`config.mk`:
```
export PLATFORM = asap7
export DESIGN_NAME = ifetch_queue
export DESIGN_NICKNAME = d
export VERILOG_FILES = /design/src/rtl/ifetch_queue.sv
export SDC_FILE = /design/constraint.sdc
export NUM_CORES = 1
export LEC_CHECK = 0
export BUFFER_PORTS_ARGS = -buffer_cell BUFx2_ASAP7_75t_R
export CAP_MARGIN = 0
export CORE_UTILIZATION = 50
export CORNER = TC
export DETAILED_ROUTE_END_ITERATION = 10
export GPL_TIMING_DRIVEN = 0
export PLACE_DENSITY = 0.78
export SYNTH_ARGS = -nofsm -noshare
export SYNTH_HDL_FRONTEND = slang
export SYNTH_SLANG_ARGS = --single-unit
```
`constraint.sdc`:
```
# times in ps, capacitances in fF
create_clock -name clk -period 574 [get_ports clk]
set_input_delay 86.1 -clock clk [delete_from_list [all_inputs] [get_ports clk]]
set_output_delay 86.1 -clock clk [all_outputs]
set_load 1 [all_outputs]
```
`src/rtl/ifetch_queue.sv`:
```
// In-order instruction fetch: issues word requests, queues responses with their PCs, presents them to decode.
// Output is a combinational view of the head entry; requests stall when allocated plus to-be-dropped reach DEPTH.
module ifetch_queue #(
  parameter int          DEPTH    = 4,
  parameter logic [63:0] RESET_PC = 64'h0
) (
  input  logic        clk,
  input  logic        reset,
  output logic        imem_req_valid,
  input  logic        imem_req_ready,
  output logic [63:0] imem_req_addr,
  input  logic        imem_resp_valid,
  input  logic [31:0] imem_resp_data,
  input  logic        redirect_valid,
  input  logic [63:0] redirect_pc,
  output logic        out_valid,
  input  logic        out_ready,
  output logic [31:0] out_instr,
  output logic [63:0] out_pc
);

  localparam int          PW      = (DEPTH > 1) ? $clog2(DEPTH) : 1;
  localparam int          CW      = $clog2(DEPTH + 1);
  localparam logic [CW:0] DEPTH_C = (CW + 1)'(DEPTH);

  logic [63:0]      fetch_pc;
  logic [63:0]      pc_q    [DEPTH];
  logic [31:0]      instr_q [DEPTH];
  logic [DEPTH-1:0] filled_q;
  logic [PW-1:0]    head, fill, tail;
  logic [CW-1:0]    count, pend_cnt, drop_cnt;
  logic [CW:0]      credit_used, drop_on_redirect;
  logic             accept, pop, resp_fill, resp_drop, head_vld;

  always_comb begin
    credit_used    = {1'b0, count} + {1'b0, drop_cnt};
    head_vld       = (count != '0) && !reset;
    imem_req_valid = !reset && !redirect_valid && (credit_used < DEPTH_C);
    imem_req_addr  = fetch_pc;
    accept         = imem_req_valid && imem_req_ready;
    out_valid      = head_vld && filled_q[head] && !redirect_valid;
    out_pc         = head_vld ? pc_q[head] : '0;
    out_instr      = head_vld ? instr_q[head] : '0;
    pop            = out_valid && out_ready;
    resp_drop      = imem_resp_valid && (drop_cnt != '0);
    resp_fill      = imem_resp_valid && (drop_cnt == '0) && (pend_cnt != '0);
    // Every unfilled entry still owes a response; the one arriving now is consumed by the flush.
    drop_on_redirect = {1'b0, drop_cnt} + {1'b0, pend_cnt};
    if (imem_resp_valid && (drop_on_redirect != '0))
      drop_on_redirect = drop_on_redirect - (CW + 1)'(1);
  end

  always_ff @(posedge clk) begin
    if (reset) begin
      fetch_pc <= RESET_PC;
      head     <= '0;
      fill     <= '0;
      tail     <= '0;
      count    <= '0;
      pend_cnt <= '0;
      drop_cnt <= '0;
      filled_q <= '0;
    end else if (redirect_valid) begin
      fetch_pc <= redirect_pc & ~64'h3;
      head     <= '0;
      fill     <= '0;
      tail     <= '0;
      count    <= '0;
      pend_cnt <= '0;
      drop_cnt <= drop_on_redirect[CW-1:0];
    end else begin
      if (accept) begin
        filled_q[tail] <= 1'b0;
        tail           <= tail + PW'(1);
        fetch_pc       <= fetch_pc + 64'd4;
      end
      if (resp_fill) begin
        filled_q[fill] <= 1'b1;
        fill           <= fill + PW'(1);
      end
      if (pop)
        head <= head + PW'(1);
      if (resp_drop)
        drop_cnt <= drop_cnt - CW'(1);
      count    <= count + CW'(accept) - CW'(pop);
      pend_cnt <= pend_cnt + CW'(accept) - CW'(resp_fill);
    end
  end

  // Payload storage needs no reset; an entry's instr is zeroed on allocation so an unfilled head reads 0.
  always_ff @(posedge clk) begin
    if (accept) begin
      pc_q[tail]    <= fetch_pc;
      instr_q[tail] <= '0;
    end
    if (resp_fill && !reset && !redirect_valid)
      instr_q[fill] <= imem_resp_data;
  end

endmodule

```
==> results.yml, run 1 <==
floorplanning:
  rows: 95
  start_util: 0.506
  die_h_um: 27.9
  core_um2: 663
  io_pins: 264
  die_w_um: 27.9
  design.die.area_um2: 779
cells_and_area:
  drive_gt1_frac: 0.430
  syn_to_final_growth_pct: 10.7
  fill_cells: 3443
  fin_util: 0.560
  regArea_um2: 134
  multi_input_area_um2: 170
  diodes: 0
  nNetsFinal: 3076
  design_area_um2: 372
timing:
  setup_viol: 0
  slew_headroom: 0.738
  finClkSkew_ps: 10.4
  rsz0062_at_grt: "false"
  finalCriticalPeriod_ps: 487
  fin_crit_sh: 0.849
  setup-tns-final_ps: 0
  fmax_mhz: 2050
  tightest_slew_ps: 83.8
  hold_viol_final: 0
  slew_violations: 0
  holdWs_ps: 11.2
logic_synthesis:
  synth.area.top_cells: "DFFHQNx1 40%, OA21x2 14%, NAND2x1 12%"
  synthTopCellsByCount: "462 x OA21x2, 459 x DFFHQNx1, 457 x NAND2x1"
  syn_area_per_cell_um2: 0.125
  yosysWarningCount: 1
  synthFlopType: "DFFHQNx1"
  postSynth.asyncResetShare: 0
  synth_most_common_cell: "OA21x2"
  netlist_area_um2: 336
  yosysUniqueCellTypes: 41
  seq_area_frac_synth: 0.399
  synth_area_leader_cell: "DFFHQNx1"
  ys_ff_latch: 459
  synth.top_cell.area_share: 0.399
  syn_inst: 2684
status:
  status: "finished, final reports clean"
clock_tree:
  clk_path_buf_depth: 3
  cts-hold-fix-buffers: 0
  cts_resized: 0
  clock_latency_ps: 100
  cts_tree: "built"
  cts_max_level: 1
  cts_root_buf: "BUFx8"
  cts_setup_buffers: 0
  clkTransAtPathRegs_ps: 19
  clock_sinks: 459
  cts_made_buffers: 26
place:
  dpl.hpwl_um: 6660
  gp_congestion: 0.602
  port_buffers: 256
  placed_cell_area_um2: 361
worst_setup_path:
  crit_path_max_fanout: 10
  cp_top_family: "buffers and inverters"
  crit_top_cell: "BUFx2"
  r2r_start: "drop_cnt[2]$_SDFFE_PP0P_"
  crit_path_end_kind: "primary output"
  cp-start-kind: "flip-flop"
  path_buf_inv: 3
  crit_slowest_cell: "DFFHQNx1"
  crit_type: "reg -> out"
  cp.arrival_ps: 401
  path_cells: "AND3x1 > NOR2x1 > BUFx2 > BUFx2 > OA21x2 > BUFx2"
  worst_ep_required_time_ps: 488
  crit_start: "count[1]$_SDFF_PP0_"
  cp_slowest_stage_delay_ps: 75
drt:
  via_per_inst: 8.00
  wire_per_inst_um: 2.77
  drtIter0Drc: 560
  first_pass_iters: 4
  num_vias: 25800
  ant_nets: 0
  drt_wl_total_um: 8920
  drc: 0
global_routing:
  grt_pass1_vias: 23200
  grt_overflow: 0
  grt_max_degree: 23
  grt_pass1_wl_um: 13100
  track_usage: 0.134
power_and_ir_drop:
  clock_power_share: 0.326
  power_frac_comb: 0.149
  internal_power_uw: 1600
  power_density_nw_per_um2: 5730
  p_sw_frac: 0.247
  seqPwrFrac: 0.525
  p_leak_uw: 0.382
  ir_drop_mv: 3.12
  p_switching_uw: 525
worst_hold_path:
  min_from: "imem_resp_data[20]"
  hold_class: "in -> reg"
run:
  drv_cap: 0
flip-flops by register name, indices dropped and copies added (netlist names), named ones only:
name	cells
count	3
drop_cnt	3
fill	2
filled_q	4
head	2
imem_req_addr	62
instr_q	128
pc_q	248
pend_cnt	3
tail	2
power by group through the flow:
stage	Sequential (uW)	Combinational, uW	Clock (uW)
2_1_floorplan	1140	259	0
3_3_place_gp	1150	310	0
3_5_place_dp	1150	313	0
4_1_cts	1120	315	691
5_1_grt	1120	330	717
6_report	1120	317	694
cells by family after synthesis:
| family | synth area share |
|---|---|
| DFF | 0.399 |
| buffers and inverters | 0.0934 |
| xor gates and xnor gates | 0.0110 |
| and+or+nand+nor | 0.196 |
| AOI/OAI and AO/OA | 0.298 |
| other | 0.000130 |
| adders and majority gates | 0.00222 |
area by class of cell:
cell class	instances	area share
multi-input cells	1677	0.458
flip-flops and latches	459	0.360
repair buffers	256	0.0502
plain buffers	243	0.0486
inverters	304	0.0358
clock buffers	41	0.0268
well taps	238	0.0187
clock inverters	4	0.000942
tie cells	4	0.000471
metrics by stage:
step | instances | total power [uW] | setup slack, ps
6_report | 3226 | 2130 | 86.9
5_1_grt | 3226 | 2170 | 73.9
4_1_cts | 3226 | 2120 | 87.6
3_5_place_dp | 3181 | 1460 | 65.9
3_3_place_gp | 3181 | 1460 | 72.7
2_1_floorplan | 2687 | 1400 | 133
worst reg2reg max path, delay by kind of cell (launching register included):
| family | cells | stage delay [ps] |
|---|---|---|
| and+or+nand+nor | 4 | 121 |
| buffers and inverters | 2 | 111 |
| DFF | 1 | 75 |
| xor gates and xnor gates | 2 | 70 |
| AOI/OAI and AO/OA | 1 | 41 |
| adders and majority gates | 1 | 29 |
cells in the final DEF (no fill, tap or decap), types with 21 or more instances in the layout:
cell and n:
AOI21x1 23, OR3x1 36, BUFx2 493, BUFx16f 24, OAI21x1 74, DFFHQNx1 459, AND2x2 28, OA211x2 202
AO32x1 21, INVx1 304, AND3x1 54, OA21x2 462, AO22x1 48, NOR2x1 74, NAND2x1 457, OR4x1 36
AO21x1 64
worst paths after layout:
check,endpoint,slack [ps],depth (start not counted)
max reg2reg,pend_cnt[2]$_SDFF_PP0_,110,10
min,instr_q[1][20]$_SDFFCE_PN0P_,11,2
min reg2reg,filled_q[2]$_SDFFE_PP0N_,64,2
max,out_instr[1],87,6
routing by layer:
metal	wire length, um	vias to the layer above	track usage
M1	-	9548	-
M2	3270	14100	0.321
M3	4250	1942	0.275
M4	1080	244	0.0284
M5	296	6	0.0272
M6	9	2	0
M7	3	-	0
Power figures use the tool's default switching activity.
==> run 2: changes to the inputs <==
--- a/config.mk
+++ b/config.mk
@@ -5,13 +5,14 @@
 export SDC_FILE = /design/constraint.sdc
 export NUM_CORES = 1
 export LEC_CHECK = 0
+export ABC_AREA = 1
 export BUFFER_PORTS_ARGS = -buffer_cell BUFx2_ASAP7_75t_R
 export CAP_MARGIN = 0
 export CORE_UTILIZATION = 50
 export CORNER = TC
 export DETAILED_ROUTE_END_ITERATION = 10
 export GPL_TIMING_DRIVEN = 0
-export PLACE_DENSITY = 0.78
+export PLACE_DENSITY = 0.81
 export SYNTH_ARGS = -nofsm -noshare
 export SYNTH_HDL_FRONTEND = slang
 export SYNTH_SLANG_ARGS = --single-unit
==> constraint.sdc (replaced) <==
# times in ps, capacitances in fF
create_clock -name clk -period 430 [get_ports clk]
set_input_delay 64.5 -clock clk [delete_from_list [all_inputs] [get_ports clk]]
set_output_delay 64.5 -clock clk [all_outputs]
set_load 1 [all_outputs]
==> run 2 against run 1 <==
Clock power grew 44%. Hold slack lost 5.2 ps. Synthesized cell count shrank 5.9%. Sequential share of layout area shrank 0.41 points. Non-clock buffer count grew 46. Count of clock-buffer cells in the layout shrank 2. Setup slack lost 77 ps. Combinational power grew 52%. Sequential power grew 39%.
==> results.yml, run 2 <==
power_and_ir_drop:
  ir_drop_mv: 3.59
  finalPower_uw: 3040
  p_leak_uw: 0.364
  power_density_nw_per_um2: 8090
worst_setup_path:
  r2r_setup_slack_ps: 42
  crit_slowest_cell: "DFFHQNx2"
  cp_top_family: "buffers and inverters"
  crit_path_end_kind: "primary output"
  path_buf_inv: 4
  path_cells: "INVx3 > BUFx6f > BUFx6f > AO21x1 > AO21x1 > AOI21x1 > BUFx2"
  cp.arrival_ps: 355
  crit_path_max_fanout: 11
  reg2regPathDepth: 10
  crit_type: "reg -> out"
  cp_slowest_stage_delay_ps: 76
  cp-start-kind: "flip-flop"
  r2r_start: "imem_req_addr[7]$_SDFFE_PP0P_"
  rr_endpoint: "imem_req_addr[56]$_SDFFE_PP0P_"
  worst_ep_required_time_ps: 366
global_routing:
  track_usage: 0.125
  grt_overflow: 0
  grt_pass1_vias: 22600
  grt_pass1_wl_um: 12300
  grt_max_degree: 25
timing:
  hold_viol_final: 0
  finalCriticalPeriod_ps: 420
  finClkSkew_ps: 13.4
  fin_crit_sh: 0.976
  slew_violations: 0
  fmax_mhz: 2380
  setup_ws_ps: 10.2
  tightest_slew_ps: 94.6
  setup_viol: 0
  holdWs_ps: 6.00
  slew_headroom: 0.704
cells_and_area:
  drive_gt1_frac: 0.318
  nNetsFinal: 3013
  regArea_um2: 134
  largest_register_ffs: 248
  multi_input_area_um2: 174
  design_area_um2: 376
  largest_register: "pc_q"
  diodes: 0
  final_common_cell: "DFFHQNx1"
  syn_to_final_growth_pct: 14.1
  fill_cells: 3204
  layout_common_cells: "457 x DFFHQNx1, 448 x BUFx2, 443 x NAND2x1"
logic_synthesis:
  synthTopCellsByCount: "459 x DFFHQNx1, 443 x NAND2x1, 421 x AO21x1"
  synth_comb_area_leader: "compound AO/OA/AOI/OAI gates"
  synthSimpleGateAreaFrac: 0.187
  synth_compound_area_frac: 0.333
  synth.top_cell.area_share: 0.406
  synth_area_leader_cell: "DFFHQNx1"
  yosysWarningCount: 1
  seq_area_frac_synth: 0.406
  synth-adder-area-share: 0.00226
  ys_ff_latch: 459
  synth_most_common_cell: "DFFHQNx1"
  netlist_area_um2: 329
  postSynth.asyncResetShare: 0
  synth.area.top_cells: "DFFHQNx1 41%, NAND2x1 12%, AO21x1 11%"
  synthFlopType: "DFFHQNx1"
  syn_inst: 2525
  yosysUniqueCellTypes: 34
  syn_area_per_cell_um2: 0.130
  synth_xor_area_frac: 0.00487
floorplanning:
  design.die.area_um2: 765
  core_um2: 650
  start_util: 0.507
  io_pins: 264
  die_w_um: 27.7
  die_h_um: 27.7
  rows: 94
run:
  drv_cap: 0
place:
  gp_congestion: 0.592
  place_ws_ps: -6.93
  dpl.hpwl_um: 6130
  port_buffers: 256
  placed_cell_area_um2: 355
drt:
  drt_wl_total_um: 8150
  via_per_inst: 7.73
  first_pass_iters: 4
  ant_nets: 0
  drc: 0
  num_vias: 24500
  drtIter0Drc: 383
  wire_per_inst_um: 2.57
status:
  status: "finished, final reports clean"
worst_hold_path:
  min_from: "redirect_pc[8]"
  min_path_cells: 3
  min_to: "imem_req_addr[8]$_SDFFE_PP0P_"
  hold_class: "in -> reg"
clock_tree:
  clock_latency_ps: 104
  clkTransAtPathRegs_ps: 19
  clock_sinks: 459
  cts_root_buf: "BUFx8"
  clk_path_buf_depth: 3
  cts_tree: "built"
  cts_max_level: 1
  cts_made_buffers: 26
run 2: power breakdown:
group	total, uW	leakage, uW	internal (uW)	switching, uW
sequential	1560	0.102	1460	97.7
clock	1000	0.0179	545	459
combinational	482	0.244	270	213
run 2: how the worst max path moves through the flow:
stage | slack [ps] | startpoint | cells past startpoint | end
CTS | 0.1 | flip-flop | 6 | out_pc[57]
global route | -0.07 | flip-flop | 7 | out_pc[57]
global placement | -0.3 | redirect_valid | 10 | pend_cnt[1]$_SDFF_PP0_
detailed placement | -7 | redirect_valid | 11 | count[1]$_SDFF_PP0_
finish | 10 | flip-flop | 7 | out_instr[3]
floorplan | 48 | reset | 11 | pend_cnt[1]$_SDFF_PP0_
run 2: through the flow:
stage,instances,TNS [ps],util
final,3164,0,0.579
after global routing,3164,-0.0716,0.579
after CTS,3161,0,0.577
after detailed placement,3020,-16.8,0.547
after global placement,3020,-0.507,0.547
after floorplan,2528,0,-
run 2: tightest hold or removal path, cell delays in order:
cell and delay (ps):
BUFx2 17, OA21x2 23, AND3x1 15
run 2: layer usage:
| layer | GRT usage | vias up | wire, um | share of wire |
|---|---|---|---|---|
| M1 | - | 9261 | - | - |
| M6 | 0 | 0 | 2 | 0.00025 |
| M4 | 0.0332 | 208 | 982 | 0.12 |
| M7 | 0 | - | 0 | 0 |
| M3 | 0.264 | 1583 | 4030 | 0.49 |
| M2 | 0.291 | 13400 | 2930 | 0.36 |
| M5 | 0.0181 | 2 | 197 | 0.024 |
run 2: what timing repair did:
item | 4_1_cts | 5_1_grt
endpoints found under the hold margin | 184 | 0
gates resized for setup | 47 | 22
setup buffers | 1 | 2
setup endpoints to repair | 94 | 61
hold buffers | 92 | 0
cloned | 0 | 2
run 2: cell families (layout without fill, tap and decap cells):
logic type	count (synthesis)	after routing
AO/OA/AOI/OAI	1063	1063
XOR/XNOR	10	10
adder cells (fa/ha/maj)	4	4
buffers and inverters	317	717
flip-flops	459	459
other	1	4
AND/OR/NAND/NOR	671	671
run 2: area by class of cell:
type | count | share of cell area
Inverter | 124 | 0.0149
Tie cell | 4 | 0.000465
Clock buffer | 39 | 0.0289
Tap cell | 236 | 0.0183
Sequential cell | 459 | 0.356
Multi-Input combinational cell | 1748 | 0.462
Buffer | 192 | 0.0480
Timing Repair Buffer | 353 | 0.0688
Clock inverter | 9 | 0.00275
